File: config.mk
export PLATFORM = asap7
export DESIGN_NAME = mf8_io_uart
export DESIGN_NICKNAME = d
export VERILOG_FILES = /design/src/rtl/mf8_io_uart_pkg.sv /design/src/rtl/mf8_io_uart_fifo.sv /design/src/rtl/mf8_io_uart.sv
export SDC_FILE = /design/constraint.sdc
export NUM_CORES = 1
export LEC_CHECK = 0
export BUFFER_PORTS_ARGS = -buffer_cell BUFx2_ASAP7_75t_R
export CORE_MARGIN = 2.5
export CORE_UTILIZATION = 47
export CORNER = BC
export DETAILED_ROUTE_END_ITERATION = 8
export PLACE_DENSITY_LB_ADDON = 0.05
export SLEW_MARGIN = 20
export SYNTH_ARGS = -nofsm -noshare
export SYNTH_HDL_FRONTEND = slang
export SYNTH_SLANG_ARGS = --single-unit
File: constraint.sdc
# times in ps, capacitances in fF
create_clock -name Clk -period 241 [get_ports Clk]
set_input_delay 12.05 -clock Clk [delete_from_list [all_inputs] [get_ports Clk]]
set_output_delay 12.05 -clock Clk [all_outputs]
set_load 1 [all_outputs]
File: src/rtl/mf8_io_uart_pkg.sv
// mf8_io_uart_pkg: shared definitions for the mf8 IO-bus UART.
// Contents: register offsets, USR bit indices, the USR layout as a packed
// struct, and the serial FSM state encoding shared by the TX and RX engines.
package mf8_io_uart_pkg;

  localparam int unsigned DATA_W = 8;
  localparam int unsigned DIV_W  = 16;

  // Register offsets within the 4-byte window
  localparam logic [1:0] OFF_UDR  = 2'd0;
  localparam logic [1:0] OFF_USR  = 2'd1;
  localparam logic [1:0] OFF_UBRL = 2'd2;
  localparam logic [1:0] OFF_UBRH = 2'd3;

  // USR bit indices
  localparam int unsigned USR_RXNE   = 0;
  localparam int unsigned USR_TXNF   = 1;
  localparam int unsigned USR_TXIDLE = 2;
  localparam int unsigned USR_RXOVF  = 3;
  localparam int unsigned USR_FERR   = 4;
  localparam int unsigned USR_TXOVF  = 5;
  localparam int unsigned USR_TXIE   = 6;

  // USR as seen on IO_RData, MSB first
  typedef struct packed {
    logic rsvd;
    logic txie;
    logic txovf;
    logic ferr;
    logic rxovf;
    logic txidle;
    logic txnf;
    logic rxne;
  } usr_t;

  typedef enum logic [1:0] {
    ST_IDLE  = 2'd0,
    ST_START = 2'd1,
    ST_DATA  = 2'd2,
    ST_STOP  = 2'd3
  } uart_state_t;

endpackage

File: src/rtl/mf8_io_uart_fifo.sv
// mf8_io_uart_fifo: synchronous show-ahead FIFO, depth 2**AW.
// Ports: Clk, Reset_n (async flush), push/din, pop/dout (head, valid when
// !empty), empty, full. A push into a full FIFO is accepted only when a pop
// happens on the same edge; a pop on an empty FIFO is ignored.
module mf8_io_uart_fifo #(
  parameter int unsigned W  = 8,
  parameter int unsigned AW = 2
) (
  input  logic         Clk,
  input  logic         Reset_n,
  input  logic         push,
  input  logic         pop,
  input  logic [W-1:0] din,
  output logic [W-1:0] dout,
  output logic         empty,
  output logic         full
);

  localparam int unsigned DEPTH = 1 << AW;
  localparam int unsigned PW    = AW + 1;

  logic [W-1:0]  mem [DEPTH];
  logic [PW-1:0] wr_ptr;
  logic [PW-1:0] rd_ptr;
  logic          do_pop;
  logic          do_push;

  assign empty   = (wr_ptr == rd_ptr);
  assign full    = (wr_ptr[AW] != rd_ptr[AW]) && (wr_ptr[AW-1:0] == rd_ptr[AW-1:0]);
  assign do_pop  = pop & ~empty;
  assign do_push = push & (~full | do_pop);
  assign dout    = mem[rd_ptr[AW-1:0]];

  // Pointers wrap modulo 2**(AW+1); the extra MSB separates full from empty
  always_ff @(posedge Clk or negedge Reset_n) begin
    if (!Reset_n) begin
      wr_ptr <= '0;
      rd_ptr <= '0;
    end else begin
      if (do_push) wr_ptr <= wr_ptr + PW'(1);
      if (do_pop)  rd_ptr <= rd_ptr + PW'(1);
    end
  end

  // Storage needs no reset: content is only visible through the pointers
  always_ff @(posedge Clk) begin
    if (do_push) mem[wr_ptr[AW-1:0]] <= din;
  end

endmodule

File: src/rtl/mf8_io_uart.sv
// mf8_io_uart: 8N1 UART on the mf8 IO bus with TX/RX FIFOs.
// Ports: Clk, Reset_n (async, active low); IO_Rd/IO_Wr/IO_Addr/IO_WData from
// the core, IO_RData back (combinational, same cycle as IO_Rd); uart_rxd
// (asynchronous serial in), uart_txd (serial out, idle high), uart_irq
// (registered RXNE | (TXIE & TXIDLE)).
// Registers at BASE_ADDR+: 0 UDR, 1 USR, 2 UBRL, 3 UBRH. Bit period DIV+1 Clk.
module mf8_io_uart
  import mf8_io_uart_pkg::*;
#(
  parameter logic [5:0]  BASE_ADDR = 6'h0C,
  parameter int unsigned FIFO_AW   = 2,
  parameter logic [15:0] DIV_RST   = 16'd433
) (
  input  logic        Clk,
  input  logic        Reset_n,
  input  logic        IO_Rd,
  input  logic        IO_Wr,
  input  logic [5:0]  IO_Addr,
  input  logic [7:0]  IO_WData,
  output logic [7:0]  IO_RData,
  input  logic        uart_rxd,
  output logic        uart_txd,
  output logic        uart_irq
);

  // Address decode
  logic       sel;
  logic [1:0] off;
  logic       wr_udr, wr_usr, wr_ubrl, wr_ubrh, rd_udr;

  assign sel     = (IO_Addr[5:2] == BASE_ADDR[5:2]);
  assign off     = IO_Addr[1:0];
  assign wr_udr  = IO_Wr & sel & (off == OFF_UDR);
  assign wr_usr  = IO_Wr & sel & (off == OFF_USR);
  assign wr_ubrl = IO_Wr & sel & (off == OFF_UBRL);
  assign wr_ubrh = IO_Wr & sel & (off == OFF_UBRH);
  assign rd_udr  = IO_Rd & sel & (off == OFF_UDR);

  logic [DIV_W-1:0]  div;
  logic              txie, rxovf, ferr, txovf;

  // FIFOs
  logic [DATA_W-1:0] tx_dout, rx_dout, rx_shift;
  logic              tx_empty, tx_full, tx_pop;
  logic              rx_empty, rx_full, rx_pop, rx_push;

  mf8_io_uart_fifo #(.W(DATA_W), .AW(FIFO_AW)) u_tx_fifo (
    .Clk(Clk), .Reset_n(Reset_n), .push(wr_udr), .pop(tx_pop),
    .din(IO_WData), .dout(tx_dout), .empty(tx_empty), .full(tx_full)
  );

  mf8_io_uart_fifo #(.W(DATA_W), .AW(FIFO_AW)) u_rx_fifo (
    .Clk(Clk), .Reset_n(Reset_n), .push(rx_push), .pop(rx_pop),
    .din(rx_shift), .dout(rx_dout), .empty(rx_empty), .full(rx_full)
  );

  // TX engine
  uart_state_t       tx_state;
  logic [DIV_W-1:0]  tx_timer;
  logic [2:0]        tx_bit;
  logic [DATA_W-1:0] tx_shift;
  logic              tx_idle;

  assign tx_pop  = ~tx_empty & ((tx_state == ST_IDLE) |
                                ((tx_state == ST_STOP) & (tx_timer == '0)));
  assign tx_idle = tx_empty & (tx_state == ST_IDLE);

  always_ff @(posedge Clk or negedge Reset_n) begin
    if (!Reset_n) begin
      tx_state <= ST_IDLE;
      tx_timer <= '0;
      tx_bit   <= '0;
      tx_shift <= '0;
      uart_txd <= 1'b1;
    end else if (tx_state == ST_IDLE) begin
      if (!tx_empty) begin
        tx_state <= ST_START;
        tx_shift <= tx_dout;
        tx_timer <= div;
        uart_txd <= 1'b0;
      end
    end else if (tx_timer != '0) begin
      tx_timer <= tx_timer - DIV_W'(1);
    end else begin
      tx_timer <= div;
      case (tx_state)
        ST_START: begin
          tx_state <= ST_DATA;
          tx_bit   <= '0;
          uart_txd <= tx_shift[0];
          tx_shift <= tx_shift >> 1;
        end
        ST_DATA: begin
          if (tx_bit == 3'd7) begin
            tx_state <= ST_STOP;
            uart_txd <= 1'b1;
          end else begin
            tx_bit   <= tx_bit + 3'd1;
            uart_txd <= tx_shift[0];
            tx_shift <= tx_shift >> 1;
          end
        end
        default: begin
          // End of stop bit: chain straight into the next frame if queued
          if (!tx_empty) begin
            tx_state <= ST_START;
            tx_shift <= tx_dout;
            uart_txd <= 1'b0;
          end else begin
            tx_state <= ST_IDLE;
          end
        end
      endcase
    end
  end

  // RX engine
  logic [1:0]        rx_sync;
  logic              rx_s;
  uart_state_t       rx_state;
  logic [DIV_W-1:0]  rx_timer;
  logic [2:0]        rx_bit;
  logic              rx_stop_smp;
  logic              ferr_set;

  assign rx_s        = rx_sync[1];
  assign rx_stop_smp = (rx_state == ST_STOP) & (rx_timer == '0);
  assign rx_push     = rx_stop_smp & rx_s;
  assign ferr_set    = rx_stop_smp & ~rx_s;
  assign rx_pop      = rd_udr & ~rx_empty;

  always_ff @(posedge Clk or negedge Reset_n) begin
    if (!Reset_n) begin
      rx_sync  <= 2'b11;
      rx_state <= ST_IDLE;
      rx_timer <= '0;
      rx_bit   <= '0;
      rx_shift <= '0;
    end else begin
      rx_sync <= {rx_sync[0], uart_rxd};
      if (rx_state == ST_IDLE) begin
        if (!rx_s) begin
          rx_state <= ST_START;
          rx_timer <= div >> 1;
        end
      end else if (rx_timer != '0) begin
        rx_timer <= rx_timer - DIV_W'(1);
      end else begin
        rx_timer <= div;
        case (rx_state)
          ST_START: begin
            // Line back high at mid start bit: treat as a glitch
            rx_state <= rx_s ? ST_IDLE : ST_DATA;
            rx_bit   <= '0;
          end
          ST_DATA: begin
            rx_shift <= {rx_s, rx_shift[DATA_W-1:1]};
            rx_bit   <= rx_bit + 3'd1;
            if (rx_bit == 3'd7) rx_state <= ST_STOP;
          end
          default: rx_state <= ST_IDLE;
        endcase
      end
    end
  end

  // Divisor, control and sticky status; a set on the same edge beats W1C
  logic rxovf_set, txovf_set;

  assign rxovf_set = rx_push & rx_full & ~rx_pop;
  assign txovf_set = wr_udr & tx_full & ~tx_pop;

  always_ff @(posedge Clk or negedge Reset_n) begin
    if (!Reset_n) begin
      div      <= DIV_RST;
      txie     <= 1'b0;
      rxovf    <= 1'b0;
      ferr     <= 1'b0;
      txovf    <= 1'b0;
      uart_irq <= 1'b0;
    end else begin
      if (wr_ubrl) div[7:0]  <= IO_WData;
      if (wr_ubrh) div[15:8] <= IO_WData;
      if (wr_usr)  txie      <= IO_WData[USR_TXIE];
      rxovf    <= rxovf_set | (rxovf & ~(wr_usr & IO_WData[USR_RXOVF]));
      ferr     <= ferr_set  | (ferr  & ~(wr_usr & IO_WData[USR_FERR]));
      txovf    <= txovf_set | (txovf & ~(wr_usr & IO_WData[USR_TXOVF]));
      uart_irq <= ~rx_empty | (txie & tx_idle);
    end
  end

  // Read mux, purely combinational on IO_Addr
  usr_t usr;

  always_comb begin
    usr        = '0;
    usr.rxne   = ~rx_empty;
    usr.txnf   = ~tx_full;
    usr.txidle = tx_idle;
    usr.rxovf  = rxovf;
    usr.ferr   = ferr;
    usr.txovf  = txovf;
    usr.txie   = txie;
  end

  always_comb begin
    IO_RData = '0;
    if (sel) begin
      case (off)
        OFF_UDR:  IO_RData = rx_empty ? '0 : rx_dout;
        OFF_USR:  IO_RData = usr;
        OFF_UBRL: IO_RData = div[7:0];
        OFF_UBRH: IO_RData = div[15:8];
        default:  IO_RData = '0;
      endcase
    end
  end

endmodule

==> results of run 1 <==
power groups by stage:
stage / Sequential [W] / Clock, W / Combinational (W)
after CTS: 0.00102 / 0.00102 / 0.000652
after floorplan: 0.00105 / 0 / 0.000466
final: 0.00102 / 0.00101 / 0.000656
after global placement: 0.00104 / 0 / 0.000619
after global routing: 0.00102 / 0.00105 / 0.000685
after detailed placement: 0.00104 / 0 / 0.000619
area by class of cell:
cell class              count  area (um^2)  area share [%]
clock buffers              24         5.10            3.37
clock inverters             8        0.598           0.394
inverters                  93         4.13            2.72
multi-input cells         622         67.4            44.5
flip-flops and latches    158         54.3            35.8
well taps                 122         3.56            2.35
tie cells                  94         4.11            2.71
repair buffers            149         12.4            8.19
worst paths after layout:
path / from / end
worst max register to register: tx_timer[7] / u_tx_fifo.rd_ptr[2]
max in group asynchronous: Reset_n / uart_txd
worst min-delay path: Reset_n / rx_timer[6]
min in group Clk: uart_rxd / rx_sync[0]
worst max-delay path: u_rx_fifo.rd_ptr[0] / IO_RData[5]
worst min register to register: rx_sync[0] / rx_sync[1]
state kept, by name, summed over array words and instances (netlist names), 2 cells and up:
| register | count |
|---|---|
| div | 16 |
| rx_bit | 3 |
| rx_shift | 8 |
| rx_state | 2 |
| rx_sync | 2 |
| rx_timer | 16 |
| tx_bit | 3 |
| tx_shift | 8 |
| tx_state | 2 |
| tx_timer | 16 |
| u_rx_fifo.mem | 32 |
| u_rx_fifo.rd_ptr | 3 |
| u_rx_fifo.wr_ptr | 3 |
| u_tx_fifo.mem | 32 |
| u_tx_fifo.rd_ptr | 3 |
| u_tx_fifo.wr_ptr | 3 |
cells by family (layout without fill, tap and decap cells):
family / count (synthesis) / after routing / synth area share (%)
AOI/OAI and AO/OA: 334 / 334 / 28.1
xor gates and xnor gates: 30 / 30 / 3.67
and+or+nand+nor: 258 / 258 / 19.0
other: 1 / 94 / 0.0331
buffers and inverters: 163 / 274 / 8.12
DFF: 158 / 158 / 41.1
metal layers:
| layer | vias up | GRT usage [%] | part of all wire, % |
|---|---|---|---|
| M1 | 3620 | - | - |
| M2 | 5483 | 18.1 | 42 |
| M7 | - | 0 | 0 |
| M3 | 381 | 14.9 | 50 |
| M6 | 0 | 0 | 0 |
| M4 | 38 | 1.97 | 7.5 |
| M5 | 0 | 1.22 | 1.2 |
critical path, delay by kind of cell, from the launching register on:
kind	cells	cell delay, ps
simple gates	3	59
flops	1	54
compound gates	1	32
xor+xnor	1	29
buf+inv	1	12
what timing repair did:
item | CTS | global route
hold endpoints to repair | 76 | 0
hold buffers | 50 | 0
setup endpoints to repair | 8 | 8
setup buffers | 5 | 1
pin swaps | 4 | 2
resized for setup | 20 | 0
cells in the final DEF, fill, tap and decap left out, types with 5 or more instances in the layout:
cell	count
XNOR2x2	15
AND5x1	8
AO21x2	20
AO21x1	69
AND3x1	26
AO221x1	5
DFFHQNx1	64
BUFx6f	7
OR4x1	7
OA211x2	45
TIEHIx1	94
AOI22x1	9
BUFx3	71
INVx1	91
AND2x4	6
DFFASRHQNx1	94
OR3x1	15
BUFx10	16
AO222x2	6
OAI21x1	32
XOR2x2	12
AO22x1	7
AND2x2	16
NOR2x1	22
BUFx2	72
AND4x1	55
OR2x2	21
NAND2x1	70
AO32x1	5
AOI21x1	64
OA21x2	63
stage by stage:
step                      hold WS, ps  std cells
after detailed placement         13.2       1183
final                            4.67       1270
after CTS                        3.33       1269
after global placement           13.3       1183
after global routing             3.75       1270
after floorplan                 -13.7       1037
==> flow_summary.toml, run 1 <==
[run_status]
status = "finished, violations left"
violations = "negative setup slack"

[sta]
rsz0062_at_grt = "yes"
hold_viol = 0
period_needed_ps = 267
final-setup-viol-count = 8
max_slew_margin_pct = 67.2
setup_slack_ps = -26.1
fin_skew_ps = 5.11
max_freq_mhz = 3740
maxSlewViolCount = 0
period_share_pct = 111
worst_pin_slew_ps = 105
tns_ps = -179

[drt]
wl_per_cell_um = 2.34
routed_wl_um = 2970
via_per_inst = 7.50
drt_iter0_drc = 199
wl_m2_um = 1240
wl_m3_um = 1470
wl_m4_um = 223
ant_nets = 0
first_pass_iters = 3
drc_errors = 0
via_count = 9522

[logic_synthesis]
yosys-top-cells-area = "DFFASRHQNx1 (27%), DFFHQNx1 (14%), AOI21x1 (5.6%), OA21x2 (4.9%), NAND2x1 (4.6%)"
yosys_warnings = 1
synth.most_common_cell = "DFFASRHQNx1"
ys_types = 44
synth.cell_area_um2 = 132
syn_inst = 944
yosysTopAreaCellShare_pct = 26.9
ys_seq_area_share_pct = 41.1
synth_common_cells = "DFFASRHQNx1 (94), INVx1 (92), NAND2x1 (70)"
syn_area_per_cell_um2 = 0.140
synth_top_area_cell = "DFFASRHQNx1"
synth_seq_cells = 158
synth_flop_cell = "DFFASRHQNx1"
async_flop_share_pct = 59.5

[global_routing]
grt_overflow_total = 0
grt_max_degree = 34
grt_pass1_vias = 8441
grt.total_usage_pct = 7.47
grt_pass1_wl_um = 4590

[worst_setup_path]
path_cells = "XOR2x2 -> OR3x1 -> AND2x4 -> AO222x2 -> AND2x4 -> BUFx6f"
cpMostUsedCell = "AND2x4"
cp_slowest_cell = "DFFASRHQNx1"
crit_fanout = 8
cp-start-kind = "flip-flop"
cp-end-kind = "output pin"
r2r_cells = 6
slowest_delay_ps = 54
critical_path_class = "flip-flop to output pin"
critPathRequiredTime_ps = 229
cp.arrival_ps = 255
r2r_slack_ps = 11

[pwr]
p_seq_share_pct = 37.8
p_comb_share_pct = 24.4
p_int_w = 0.00191
p_sw_share_pct = 28.8
p_per_area_mw_per_mm2 = 17700
p_clk_share_pct = 37.7
peakVddDrop_mv = 9.78
p_leak_nw = 95.4
power.switching_w = 0.000775
power_w = 0.00269

[floorplan]
die_h_um = 21.8
core-area_um2 = 275
fp.dieW_um = 21.8
io_pins = 29
die_area_um2 = 474
start_util_pct = 48.1
rows = 61

[cts]
numCtsBuffers = 17
path_clk_slew_ps = 14
clkSinkCount = 158
clkLatencyLatePin_ps = 65
cts_buffer_depth = 2
cts_tree = "done"
root_buffer = "BUFx4"
cts-htree-levels = 4

[place]
dp_hpwl_um = 2100
io_buffers = 28
placed_area_um2 = 141
routabilityCongestion = 0.540
pre_cts_ws_ps = 16.8

[finish]
drive_gt1_share_pct = 34.4
diodes = 0
final_util_pct = 55.2
syn2layout_area_growth_pct = 14.6
nets = 1154
fill_cells = 1526
finalInstanceArea_um2 = 152

[worst_hold_path]
hold_class = "input pin to asynchronous set/reset pin"

[run]
maxCapViolCount = 0
No activity file was read; power rests on OpenSTA's default activity.
==> run 2, diff against run 1 <==
--- a/config.mk
+++ b/config.mk
@@ -6,9 +6,10 @@
 export NUM_CORES = 1
 export LEC_CHECK = 0
 export BUFFER_PORTS_ARGS = -buffer_cell BUFx2_ASAP7_75t_R
-export CORE_MARGIN = 2.5
+export CORE_MARGIN = 2
 export CORE_UTILIZATION = 47
 export CORNER = BC
+export CTS_BUF_LIST = BUFx8_ASAP7_75t_R
 export DETAILED_ROUTE_END_ITERATION = 8
 export PLACE_DENSITY_LB_ADDON = 0.05
 export SLEW_MARGIN = 20
==> run 2 against run 1 <==
Effect of this change:
- critical endpoint is now IO_RData[6]
- first-iteration DRC count fell by 4.5%
- the run still ends with negative setup slack unresolved
- core utilization down 0.79 points
- worst setup slack improved by 16 ps
- clock power down 24%
- sequential share of layout area rose by 0.52 points
- critical path depth up 1
- flip-flop and latch count unchanged
==> flow_summary.toml, run 2 (synthesis results as in run 1) <==
[cts]
cts_tree = "done"
path_clk_slew_ps = 15
numCtsBuffers = 17
clkLatencyLatePin_ps = 51
clkSinkCount = 158
root_buffer = "BUFx8"
cts-htree-levels = 4
cts_buffer_depth = 2

[finish]
diodes = 0
finalInstanceArea_um2 = 149
nets = 1135
syn2layout_area_growth_pct = 13.0
final_cell_mix = "DFFASRHQNx1 (94), TIEHIx1 (94), INVx1 (90)"
fill_cells = 1474
drive_gt1_share_pct = 33.5
final_util_pct = 54.4

[sta]
max_slew_margin_pct = 62.8
worst_pin_slew_ps = 119
tns_ps = -65.3
fin_skew_ps = 4.79
hold_viol = 0
setup_slack_ps = -10.3
final-setup-viol-count = 8
period_needed_ps = 251
period_share_pct = 104
maxSlewViolCount = 0
max_freq_mhz = 3980
rsz0062_at_grt = "yes"

[global_routing]
grt_pass1_wl_um = 4540
grt_pass1_vias = 8243
grt.total_usage_pct = 8.23
grt_max_degree = 34
grt_overflow_total = 0

[place]
routabilityCongestion = 0.562
dp_hpwl_um = 2060
io_buffers = 28
placed_area_um2 = 141

[worst_setup_path]
cpLargestDelayFamily = "compound AO/OA/AOI/OAI gates"
cp.arrival_ps = 239
cp_slowest_cell = "DFFASRHQNx1"
critPathRequiredTime_ps = 229
crit_fanout = 16
cp-start-kind = "flip-flop"
critPathBufInv = 2
r2r_slack_ps = 11
path_cells = "BUFx6f -> NAND2x1 -> OA211x2 -> AO21x1 -> AO222x2 -> AND2x2 -> BUFx3"
slowest_delay_ps = 50
critical_path_class = "flip-flop to output pin"
cp-end-kind = "output pin"

[drt]
drt_iter0_drc = 190
first_pass_iters = 4
via_count = 9533
routed_wl_um = 2940
drc_errors = 0
via_per_inst = 7.62
wl_per_cell_um = 2.35
ant_nets = 0

[run_status]
violations = "negative setup slack"
status = "finished, violations left"

[pwr]
p_leak_nw = 93.3
p_per_area_mw_per_mm2 = 16300
peakVddDrop_mv = 11.5

[run]
maxCapViolCount = 0

[floorplan]
rows = 61
start_util_pct = 48.1
die_h_um = 20.8
die_area_um2 = 431
core-area_um2 = 275
io_pins = 29
fp.dieW_um = 20.8

[worst_hold_path]
hold_class = "input pin to flip-flop"
## run 2: layout make-up
class / count / area (um^2) / area share, %
clock buffers: 18 / 3.15 / 2.11
tie cells: 94 / 4.11 / 2.75
flip-flops and latches: 158 / 54.3 / 36.3
well taps: 122 / 3.56 / 2.38
multi-input cells: 622 / 67.4 / 45.1
clock inverters: 14 / 1.33 / 0.888
repair buffers: 130 / 11.4 / 7.62
inverters: 93 / 4.18 / 2.80
## run 2: per-layer routing
layer  up-vias  track usage [%]  wire length, um
M4          40             2.27              213
M5           0             1.40               41
M3         449             15.7             1410
M2        5462             20.8             1280
M1        3582                -                -
M6           0                0                0
M7           -                0                0
## run 2: path summary, 6_finish.rpt
check | start | to | cells after the start
min | IO_WData[4] | div[12] | 3
max in group asynchronous | Reset_n | rxovf | 6
min reg2reg | rx_sync[0] | rx_sync[1] | 1
max reg2reg | tx_timer[4] | u_tx_fifo.rd_ptr[2] | 6
min in group asynchronous | Reset_n | rx_timer[13] | 5
max | u_rx_fifo.rd_ptr[1] | IO_RData[6] | 7
## run 2: through the flow
step / hold WS [ps] / worst slack, ps / std cells / total power [W]
2_1_floorplan: -13.7 / 14.1 / 1037 / 0.00152
3_3_place_gp: 13.1 / 14.3 / 1184 / 0.00165
3_5_place_dp: 13.6 / 12.3 / 1184 / 0.00165
4_1_cts: 0.0204 / -11.6 / 1251 / 0.00245
5_1_grt: 0.0211 / -17.1 / 1251 / 0.00251
6_report: 2.32 / -10.3 / 1251 / 0.00244
## run 2: tightest hold or removal path, stage by stage
cell and delay (ps):
BUFx2 10, BUFx2 20, OA21x2 19
## run 2: power breakdown
part	leakage, nW	total (W)	internal, W	switching [W]
logic	70.1	0.000656	0.000352	0.000304
registers	19.7	0.00102	0.000948	0.0000688
clock network	3.53	0.000769	0.000368	0.000401
## run 2: timing repair
action,4_1_cts,5_1_grt
setup buffers,9,1
setup endpoints to repair,8,8
resized for setup,29,2
hold buffers,27,0
endpoints found under the hold margin,103,0
pin swaps,6,1
